===== config.mk =====
export PLATFORM = asap7
export DESIGN_NAME = main_control_fsm
export DESIGN_NICKNAME = d
export VERILOG_FILES = /design/src/rtl/main_control_fsm.sv
export SDC_FILE = /design/constraint.sdc
export NUM_CORES = 1
export LEC_CHECK = 0
export ABC_AREA = 1
export CORE_MARGIN = 2
export CORE_UTILIZATION = 61
export CORNER = TC
export CTS_CLUSTER_SIZE = 40
export DETAILED_ROUTE_END_ITERATION = 12
export DONT_BUFFER_PORTS = 1
export PLACE_DENSITY = 0.79
export SLEW_MARGIN = 40
export SYNTH_ARGS = -nofsm -noshare
export SYNTH_HDL_FRONTEND = slang
export SYNTH_SLANG_ARGS = --single-unit

===== constraint.sdc =====
# times in ps, capacitances in fF
create_clock -name clk -period 275 [get_ports clk]
set_input_delay 13.75 -clock clk [delete_from_list [all_inputs] [get_ports clk]]
set_output_delay 13.75 -clock clk [all_outputs]
set_load 2 [all_outputs]

===== src/rtl/main_control_fsm.sv =====
// Multicycle datapath main control FSM: sequences fetch/decode/execute/memory/writeback
// and drives all datapath strobes combinationally from the current state.
module main_control_fsm #(
  parameter bit TRAP_EN = 1'b1
) (
  input  logic       clk,
  input  logic       resetN,
  input  logic [5:0] opCode,
  input  logic       memReady,
  output logic [1:0] aluOp,
  output logic       aluSrcA,
  output logic [1:0] aluSrcB,
  output logic [1:0] pcSource,
  output logic       pcWrite,
  output logic       pcWriteCond,
  output logic       iorD,
  output logic       memRead,
  output logic       memWrite,
  output logic       irWrite,
  output logic       memToReg,
  output logic       regDst,
  output logic       regWrite,
  output logic       illegalOp,
  output logic [3:0] state
);

  typedef enum logic [3:0] {
    StFetch  = 4'd0,
    StDecode = 4'd1,
    StMemAdr = 4'd2,
    StMemRd  = 4'd3,
    StMemWb  = 4'd4,
    StMemWr  = 4'd5,
    StExec   = 4'd6,
    StRwb    = 4'd7,
    StBranch = 4'd8,
    StJump   = 4'd9,
    StAddiEx = 4'd10,
    StAddiWb = 4'd11,
    StTrap   = 4'd12
  } state_e;

  localparam logic [5:0] OpRType = 6'b000000;
  localparam logic [5:0] OpLw    = 6'b100011;
  localparam logic [5:0] OpSw    = 6'b101011;
  localparam logic [5:0] OpBeq   = 6'b000100;
  localparam logic [5:0] OpJ     = 6'b000010;
  localparam logic [5:0] OpAddi  = 6'b001000;

  state_e state_q, state_d;
  state_e out_st;

  always_ff @(posedge clk) begin
    if (!resetN) begin
      state_q <= StFetch;
    end else begin
      state_q <= state_d;
    end
  end

  always_comb begin
    state_d = state_q;
    case (state_q)
      StFetch:  state_d = memReady ? StDecode : StFetch;
      StDecode: begin
        if (opCode == OpRType) begin
          state_d = StExec;
        end else if (opCode == OpLw || opCode == OpSw) begin
          state_d = StMemAdr;
        end else if (opCode == OpBeq) begin
          state_d = StBranch;
        end else if (opCode == OpJ) begin
          state_d = StJump;
        end else if (opCode == OpAddi) begin
          state_d = StAddiEx;
        end else begin
          state_d = TRAP_EN ? StTrap : StFetch;
        end
      end
      StMemAdr: state_d = (opCode == OpLw) ? StMemRd : StMemWr;
      StMemRd:  state_d = memReady ? StMemWb : StMemRd;
      StMemWb:  state_d = StFetch;
      StMemWr:  state_d = memReady ? StFetch : StMemWr;
      StExec:   state_d = StRwb;
      StRwb:    state_d = StFetch;
      StBranch: state_d = StFetch;
      StJump:   state_d = StFetch;
      StAddiEx: state_d = StAddiWb;
      StAddiWb: state_d = StFetch;
      StTrap:   state_d = StTrap;
      default:  state_d = StFetch;
    endcase
  end

  // In reset the outputs show FETCH values with every write strobe suppressed.
  always_comb begin
    out_st      = resetN ? state_q : StFetch;
    aluOp       = 2'b00;
    aluSrcA     = 1'b0;
    aluSrcB     = 2'b00;
    pcSource    = 2'b00;
    pcWrite     = 1'b0;
    pcWriteCond = 1'b0;
    iorD        = 1'b0;
    memRead     = 1'b0;
    memWrite    = 1'b0;
    irWrite     = 1'b0;
    memToReg    = 1'b0;
    regDst      = 1'b0;
    regWrite    = 1'b0;
    illegalOp   = 1'b0;
    case (out_st)
      StFetch: begin
        memRead = 1'b1;
        aluSrcB = 2'b01;
        irWrite = memReady;
        pcWrite = memReady;
      end
      StDecode: aluSrcB = 2'b11;
      StMemAdr: begin
        aluSrcA = 1'b1;
        aluSrcB = 2'b10;
      end
      StMemRd: begin
        memRead = 1'b1;
        iorD    = 1'b1;
      end
      StMemWb: begin
        regWrite = 1'b1;
        memToReg = 1'b1;
      end
      StMemWr: begin
        memWrite = 1'b1;
        iorD     = 1'b1;
      end
      StExec: begin
        aluSrcA = 1'b1;
        aluOp   = 2'b10;
      end
      StRwb: begin
        regWrite = 1'b1;
        regDst   = 1'b1;
      end
      StBranch: begin
        aluSrcA     = 1'b1;
        aluOp       = 2'b01;
        pcWriteCond = 1'b1;
        pcSource    = 2'b01;
      end
      StJump: begin
        pcWrite  = 1'b1;
        pcSource = 2'b10;
      end
      StAddiEx: begin
        aluSrcA = 1'b1;
        aluSrcB = 2'b10;
        aluOp   = 2'b11;
      end
      StAddiWb: regWrite = 1'b1;
      StTrap:   illegalOp = 1'b1;
      default:  ;
    endcase
    if (!resetN) begin
      pcWrite     = 1'b0;
      pcWriteCond = 1'b0;
      memWrite    = 1'b0;
      regWrite    = 1'b0;
      irWrite     = 1'b0;
    end
  end

  assign state = state_q;

endmodule

==> results of run 1 <==
[final cells by class]
class | count | area (µm²)
Fill cell | 102 | 4.05
Sequential cell | 4 | 1.18
Tap cell | 28 | 0.816
Multi-Input combinational cell | 74 | 7.81
Clock buffer | 3 | 0.219
Timing Repair Buffer | 5 | 0.394
Inverter | 14 | 0.831
[placed cells by master, fill, tap and decap left out]
master    count
NOR2x2        4
XNOR2x2       1
NOR2x1       15
INVx6         2
BUFx3         2
AND2x2        5
AO32x2        1
AOI21x1       8
OAI21x1       5
OA21x2        2
AO21x1        3
INVx3         2
INVx2         1
NAND3x1       2
DFFHQNx1      3
AND3x1        5
BUFx2         6
INVx1         9
NAND2x1      15
OR3x1         1
NAND2x2       5
DFFHQNx2      1
NOR3x1        2
[path summary, 6_finish.rpt]
path,from,endpoint,depth (start not counted),slack [ps]
min reg2reg,state[3],state[3],3,97
max,state[3],pcWrite,5,19
min,opCode[2],state[1],3,9
max reg2reg,state[0],state[3],6,35
[cells by family after synthesis]
| logic type | share of synthesized area, % |
|---|---|
| compound gates | 20.1 |
| xor+xnor | 1.52 |
| buf+inv | 14.7 |
| flops | 11.1 |
| simple gates | 52.6 |
[timing repair]
action                                 4_1_cts  5_1_grt
hold buffers                                 3        0
endpoints found under the hold margin        4        0
setup endpoints to repair                    0        1
gates resized for setup                      0        1
[critical path: cells and delay by family, from the launching register on]
kind,cells,cell delay [ps]
flops,1,79
simple gates,3,62
compound gates,1,34
buf+inv,1,31
[routing by layer]
metal | GRT usage, % | vias up
M1 | - | 309
M2 | 7.95 | 361
M3 | 7.47 | 63
M4 | 2.13 | 15
M5 | 2.04 | 0
M6 | 0 | 0
M7 | 0 | -
[power groups by stage]
stage	Sequential [mW]	Combinational (mW)	Clock (mW)
finish	0.0236	0.0333	0.0172
global route	0.0238	0.0349	0.0184
CTS	0.0236	0.0337	0.0174
detailed placement	0.0239	0.0328	0
global placement	0.0239	0.0327	0
floorplan	0.0223	0.0349	0
[cells in the mapped netlist (2+ instances only)]
master | count | area, µm²
NOR3x1 | 2 | 0.321
NOR2x1 | 15 | 1.31
NAND3x1 | 2 | 0.321
OA21x2 | 2 | 0.204
AOI21x1 | 8 | 0.933
NOR2x2 | 4 | 0.583
NAND2x1 | 15 | 1.31
BUFx12f | 2 | 0.525
AND3x1 | 5 | 0.437
OAI21x1 | 5 | 0.583
INVx6 | 2 | 0.233
INVx3 | 2 | 0.146
AND2x2 | 5 | 0.437
AO21x1 | 3 | 0.262
DFFHQNx1 | 4 | 1.17
INVx1 | 9 | 0.394
NAND2x2 | 5 | 0.729
[through the flow]
step | instance area (µm²) | total power [mW]
after detailed placement | 10.8 | 0.0567
after global routing | 11.3 | 0.0771
after global placement | 10.8 | 0.0565
final | 11.3 | 0.0742
after CTS | 11.2 | 0.0747
after floorplan | 10.5 | 0.0573
==> metrics, run 1 <==
grt ovf 0; fmax 3910 MHz; worst-path cell chain BUFx3, NAND2x2, OR3x1, NOR2x1, AO21x1; Sink Count 4; outcome finished, final reports clean; Clock power frac 23.2%; syn_nets around 110; htree depth 1; Slew HR 69.6%; DRT Wirelength around 210 µm; combinational fraction of design power 44.9%; hpwl dp 188 µm; Slew Limit Fails 0; Setup CP Type reg2out; final setup margin 18.9 ps; First-pass DRT Iterations 3; via count 748; Area Overhead vs Synth 6.92%; register share of total power 31.9%; CP Capture Type primary output; CTS root buf BUFx2; share of cells above drive strength 1 approximately 32%; post-route M2 wirelength roughly 70 µm; NetSw 0.0318 mW; RSZ-0062 raised after global routing no; Largest register FFs 4; DR top layer M5; library cells used by synthesis 23; Ports 30; Fin Clk Skew ~1.0 ps; final hold vios 0; DR WL M3 93 µm; Yosys reg bits 4; Die H 8.15 µm; final setup TNS 0 ps; gr usage total roughly 4.0%; n_diodes 0; postcts setup bufs 0; Slew @ Worst Pin 97.4 ps; First DRT Iteration DRCs 14; Post-synth ARST share 0%; Critical Path Max Stage Delay around 79 ps; worst path required time 261 ps; slowest CP cell DFFHQNx2; Power Density 6590 mW/mm²; largest net degree at the start of global routing 9; Hold Slack 8.72 ps; Seq/Total Area, Yosys 11.1%; post-route ant nets 0; number of global-route vias before repair 715; CTS max path bufs 2; Worst setup SP type flop; WL per Instance between 1.5 and 2 µm; Core Util, Final 73.5%; core area 15.3 µm²; Avg Cell Area, Syn 0.110 µm²; Final min period approximately 260 ps; CTS Buf Count 3; final worst-path cycle share 93.1%; wire length of the first global-routing pass 343 µm; routed wl M4 approximately 34 µm; RePlAce Congestion 0.518; Placed Cells around 120; die area ~66 µm²; final std cells w/o fill approximately 130; maximum VDD drop ~2 mV; Vias/cell a little under 6; Syn Inst Count 96; Die X 8.15 µm; Final #Nets 111; TritonCTS clock tree done; Initial Util 68.8%; MaxCap Viol Count 0; Synth warnings 1; switching share of total power around 43%; pre-CTS WS 34.5 ps; setup violators final 0; DRC 0; Leak Pwr 10.2 nW; crit path DAT 242 ps; Clk pin slew, worst setup/hold paths 9 ps; Internal roughly 0.042 mW; Top FF cell, synth DFFHQNx1; Clk Latency, worst-skew pair 33 ps; Hold Path Class in2reg; Post-Synthesis Cell Area 10.5 µm²; CP Max Fanout 6; row count 14; I/O Buffers 0
(Power assumes the default switching activity.)
==> run 2: changes to the inputs <==
Settings changed: CAP_MARGIN set to 20, CTS_BUF_LIST set to BUFx16f_ASAP7_75t_R, PLACE_DENSITY 0.79 to 0.87.
==> run 2 against run 1 <==
Register-to-register slack lost 4 ps. Hold slack lost 7.9 ps. Fmax shrank 1.4%. Cell count shrank 2.3%. Count of clock-buffer cells in the layout is the same. Critical path depth is the same. Sequential power is essentially flat. Clock skew shrank 0.32 ps. Critical path type unchanged. Critical endpoint unchanged. Highest routed layer unchanged.
==> metrics, run 2 (synthesized netlist as in run 1, its figures left out) <==
outcome finished, final reports clean (unchanged); fill count 89 (was 102); crit path DAT 246 ps (was 242 ps); fmax 3850 MHz (was 3910 MHz); Clk pin slew, worst setup/hold paths 6 ps (was 9 ps); die area 66.5 µm² (unchanged); CTS root buf BUFx16f (was BUFx2); worst path required time 261 ps (about the same); Initial Util 68.8% (unchanged); CTS max path bufs 2 (unchanged); post-route M2 wirelength 74 µm (was 70 µm); Critical Path Max Stage Delay 75 ps (was 79 ps); commonest cells after routing, fill and taps aside 15 x NAND2x1, 15 x NOR2x1, 9 x INVx1, 8 x AOI21x1 (was 15 x NAND2x1, 15 x NOR2x1, 9 x INVx1, 8 x AOI21x1, 6 x BUFx2); setup violators final 0 (unchanged); CTS Buf Count 3 (unchanged); First-pass DRT Iterations 2 (was 3); maximum VDD drop 5.26 mV (was 2.00 mV); Slew HR 68.6% (was 69.6%); dpl cell area 10.7 µm² (was 10.8 µm²); Crit path depth 5 (unchanged); Hold Path Depth 3 (unchanged); row count 14 (unchanged); delay-heaviest family, CP flip-flops (unchanged); CP Capture Type primary output (unchanged); MaxCap Viol Count 0 (unchanged); final hold vios 0 (unchanged); Multi-input gate area 7.81 µm² (unchanged); core area 15.3 µm² (unchanged); gr usage total 4.10% (was 4.00%); hpwl dp 194 µm (was 188 µm); postcts setup bufs 0 (unchanged); Fin Clk Skew 0.731 ps (was 1.05 ps); final setup TNS 0 ps (unchanged); largest net degree at the start of global routing 9 (unchanged); Final Cell Area 11.8 µm² (was 11.3 µm²); n_diodes 0 (unchanged); register area 1.17 µm² (was 1.18 µm²); CP bufs+invs 1 (unchanged); Post-CTS Resized 0 (unchanged); via count 743 (was 748); worst-path cell chain BUFx3, NAND2x2, OR3x1, NOR2x1, AO21x1 (unchanged); Final min period 260 ps (was 256 ps); Worst setup SP type flop (unchanged); grt ovf 0 (unchanged); Largest register FFs 4 (unchanged); slowest CP cell DFFHQNx1 (was DFFHQNx2); Die X 8.15 µm (unchanged); Sink Count 4 (unchanged); Area Overhead vs Synth 11.6% (was 6.92%); number of global-route vias before repair 739 (was 715); wire length of the first global-routing pass 345 µm (was 343 µm); Leak Pwr 11.2 nW (was 10.2 nW); RePlAce Congestion 0.513 (was 0.518); share of cells above drive strength 1 28.9% (was 32.0%); DRC 0 (unchanged); CP Max Fanout 6 (unchanged); Setup CP Type reg2out (unchanged); Slew Limit Fails 0 (unchanged); RSZ-0062 raised after global routing no (unchanged); htree depth 1 (unchanged); TritonCTS clock tree done (unchanged); Slew @ Worst Pin 101 ps (was 97.4 ps); # hold bufs at CTS 1 (was 3); Vias/cell 5.94 (was 5.84); Clk Latency, worst-skew pair 34 ps (was 33 ps); Hold Path Class in2reg (unchanged); Power Density 12,300 mW/mm² (was 6590 mW/mm²); I/O Buffers 0 (unchanged); final worst-path cycle share 94.4% (was 93.1%); Final #Nets 108 (was 111); R2R cell count 6 (unchanged); Ports 30 (unchanged); WL per Instance 1.73 µm (was 1.64 µm); routed wl M4 36 µm (was 34 µm); Die H 8.15 µm (unchanged); First DRT Iteration DRCs 19 (was 14); post-route ant nets 0 (unchanged); DR WL M3 89 µm (was 93 µm); DR top layer M5 (unchanged); DRT Wirelength 216 µm (was 210 µm)
-- run 2: changes by cell type in the layout (fill, tap and decap cells not counted) --
cell,change
BUFx16f,+3
BUFx2,-5
BUFx3,-1
DFFHQNx1,+1
DFFHQNx2,-1
-- run 2: worst paths after layout --
kind                  start        to  slack [ps]
setup / recovery   state[2]   pcWrite          15
hold / removal    opCode[2]  state[1]         0.9
setup reg to reg   state[0]  state[3]          31
hold reg to reg    state[3]  state[3]         108
-- run 2: worst min-delay path, cell delays in order --
cell     delay, ps
NOR2x1           8
OAI21x1         13
AOI21x1          9
-- run 2: layer usage --
layer / vias up / GRT usage [%]
M5: 0 / 2.41
M3: 59 / 7.28
M4: 14 / 2.56
M1: 303 / -
M2: 367 / 7.96
M7: - / 0
M6: 0 / 0
-- run 2: where the power goes --
group | leakage (nW) | total [mW] | internal (mW) | switching, mW
sequential | 0.887 | 0.0236 | 0.0196 | 0.00399
clock | 1.53 | 0.0880 | 0.0749 | 0.0131
combinational | 8.78 | 0.0325 | 0.0111 | 0.0213
total | 11.2 | 0.144 | 0.106 | 0.0384
-- run 2: metrics by stage --
| step | total power [mW] | setup slack, ps | hold slack, ps | instances | utilization (%) |
|---|---|---|---|---|---|
| 2_1_floorplan | 0.0573 | 48.1 | 32.7 | 96 | - |
| 3_5_place_dp | 0.0564 | 31.0 | 27.4 | 121 | 70.0 |
| 4_1_cts | 0.145 | 13.3 | 1.47 | 125 | 76.8 |
| 3_3_place_gp | 0.0560 | 33.4 | 25.7 | 121 | 70.0 |
| 6_report | 0.144 | 15.3 | 0.852 | 125 | 76.8 |
| 5_1_grt | 0.148 | 6.81 | 4.38 | 125 | 76.8 |
-- run 2: area by class of cell --
| class | instances | share of cell area (%) |
|---|---|---|
| Multi-Input combinational cell | 74 | 66.5 |
| Sequential cell | 4 | 9.93 |
| Clock buffer | 3 | 8.19 |
| Inverter | 14 | 7.07 |
| Tap cell | 28 | 6.95 |
| Timing Repair Buffer | 2 | 1.36 |
==> run 3: changes to the inputs <==
Settings changed: CORE_UTILIZATION 61 to 45, PLACE_DENSITY 0.87 to 0.7.
==> run 3 against run 2 <==
Utilization decreased by 22 points. Sequential share of layout area decreased by 0.15 points. Combinational power about the same. Flip-flop and latch count unchanged. Die area increased by 17%. Hold slack got worse by 0.69 ps. Clock skew decreased by 0.19 ps. Count of clock-buffer cells in the layout unchanged. Via count increased by 0.54%. Sequential power about the same. Critical endpoint unchanged. Largest cell class unchanged.
==> metrics, run 3 (synthesized netlist as in run 1, its figures left out) <==
WL per Instance 1.62 µm (was 1.73 µm); gr usage total 3.42% (was 4.10%); Reg-to-Reg End state[3] (unchanged); DR WL M3 108 µm (was 89 µm); grt ovf 0 (unchanged); n_diodes 0 (unchanged); Internal 0.106 mW (about the same); largest net degree at the start of global routing 9 (unchanged); R2R Setup Slk 33 ps (was 31 ps); crit path DAT 237 ps (was 246 ps); wire length of the first global-routing pass 348 µm (was 345 µm); RePlAce Congestion 0.498 (was 0.513); register share of total power 16.5% (was 16.4%); CP Max Fanout 6 (unchanged); Clock power frac 61.0% (was 61.1%); Hold Path Class in2reg (unchanged); Slew @ Worst Pin 99.9 ps (was 101 ps); Die H 8.84 µm (was 8.15 µm); Slew HR 68.8% (was 68.6%); Fin Clk Skew 0.538 ps (was 0.731 ps); maximum VDD drop 6.67 mV (was 5.26 mV); Largest register FFs 4 (unchanged); I/O Buffers 0 (unchanged); Leak Pwr 11.2 nW (unchanged); setup violators final 0 (unchanged); final setup TNS 0 ps (unchanged); share of cells above drive strength 1 28.9% (unchanged); final hold vios 0 (unchanged); Worst setup SP type flop (unchanged); CTS max path bufs 2 (unchanged); combinational fraction of design power 22.5% (about the same); Initial Util 48.3% (was 68.8%); number of global-route vias before repair 732 (was 739); DRT Wirelength 212 µm (was 216 µm); dpl cell area 10.9 µm² (was 10.7 µm²); worst r2r src state[0] (unchanged); CTS Buf Count 3 (unchanged); Final Cell Area 11.9 µm² (was 11.8 µm²); Vias/cell 5.70 (was 5.94); via count 747 (was 743); TritonCTS clock tree done (unchanged); Sink Count 4 (unchanged); final worst-path cycle share 91.2% (was 94.4%); fill count 127 (was 89); commonest cells after routing, fill and taps aside 15 x NAND2x1, 15 x NOR2x1, 9 x INVx1, 8 x AOI21x1 (unchanged); Hold Path Depth 3 (unchanged); RSZ-0062 raised after global routing no (unchanged); post-route ant nets 0 (unchanged); Ports 30 (unchanged); post-route M2 wirelength 68 µm (was 74 µm); Final min period 251 ps (was 260 ps); Die X 8.84 µm (was 8.15 µm); MaxCap Viol Count 0 (unchanged); worst path required time 261 ps (about the same); Area Overhead vs Synth 13.3% (was 11.6%); row count 17 (was 14); DRC 0 (unchanged); First-pass DRT Iterations 2 (unchanged); First DRT Iteration DRCs 21 (was 19); hpwl dp 195 µm (was 194 µm); Setup CP Type reg2out (unchanged); outcome finished, final reports clean (unchanged); NetSw 0.0380 mW (was 0.0384 mW); fmax 3990 MHz (was 3850 MHz); die area 78.1 µm² (was 66.5 µm²); Core Util, Final 54.7% (was 76.8%); hold worst-path end state[0] (was state[1]); CP Capture Type primary output (unchanged); hold_sp memReady (was opCode[2]); htree depth 1 (unchanged); Power Density 12,000 mW/mm² (was 12,300 mW/mm²); core area 21.8 µm² (was 15.3 µm²); routed wl M4 21 µm (was 36 µm); Clk Latency, worst-skew pair 33 ps (was 34 ps); Slew Limit Fails 0 (unchanged); R2R cell count 6 (unchanged); CTS root buf BUFx16f (unchanged); Clk pin slew, worst setup/hold paths 6 ps (about the same); switching share of total power 26.5% (was 26.7%); Final #Nets 108 (unchanged)
[run 3: cell counts in the layout (fill, tap and decap cells not counted)]
Identical to the previous run, type by type.
[run 3: how the worst max path moves through the flow]
stage          startpoint  endpoint  slack [ps]  depth (start not counted)
3_5_place_dp     state[0]  state[2]          31                          6
4_1_cts          state[3]   aluSrcA          23                          4
6_report         state[0]   pcWrite          24                          4
3_3_place_gp     state[0]  state[0]          32                          6
5_1_grt          state[3]   aluSrcA          15                          4
2_1_floorplan    state[0]  state[0]          48                          6
[run 3: through the flow]
step | hold WS [ps] | total power, mW | setup slack [ps] | cells
floorplan | 32.7 | 0.0573 | 48.1 | 96
global placement | 25.7 | 0.0561 | 31.5 | 127
detailed placement | 27.2 | 0.0565 | 31.2 | 127
CTS | 0.183 | 0.145 | 22.8 | 131
global route | 2.15 | 0.147 | 15.5 | 131
finish | 0.163 | 0.144 | 24.2 | 131
[run 3: power by group through the flow]
stage / registers [mW] / clock network, mW / logic, mW
3_3_place_gp: 0.0239 / 0 / 0.0321
3_5_place_dp: 0.0240 / 0 / 0.0324
2_1_floorplan: 0.0223 / 0 / 0.0349
6_report: 0.0237 / 0.0877 / 0.0323
5_1_grt: 0.0239 / 0.0887 / 0.0341
4_1_cts: 0.0238 / 0.0885 / 0.0328
[run 3: worst max-delay path: stages (launching register included)]
cell	delay (ps)
DFFHQNx1	90
NAND2x2	23
OR3x1	38
NOR2x1	23
AO21x1	28
[run 3: area by class of cell]
class                           instances  area [µm²]  share of cell area, %
Clock buffer                            3       0.962                   8.07
Inverter                               14       0.831                   6.97
Multi-Input combinational cell         74        7.81                   65.5
Sequential cell                         4        1.17                   9.78
Tap cell                               34       0.991                   8.31
Timing Repair Buffer                    2       0.160                   1.34
[run 3: metal layers]
layer	GRT usage, %	vias to the layer above	part of all wire, %
M1	-	303	-
M2	6.37	375	32
M3	7.12	47	51
M4	1.47	22	9.9
M5	1.59	0	6.6
M6	0	0	0
M7	0	-	0
[run 3: repair_timing]
item | 4_1_cts | 5_1_grt
setup buffers | 0 | 0
resized for setup | 0 | 0
endpoints found under the hold margin | 4 | 0
hold buffers | 1 | 0
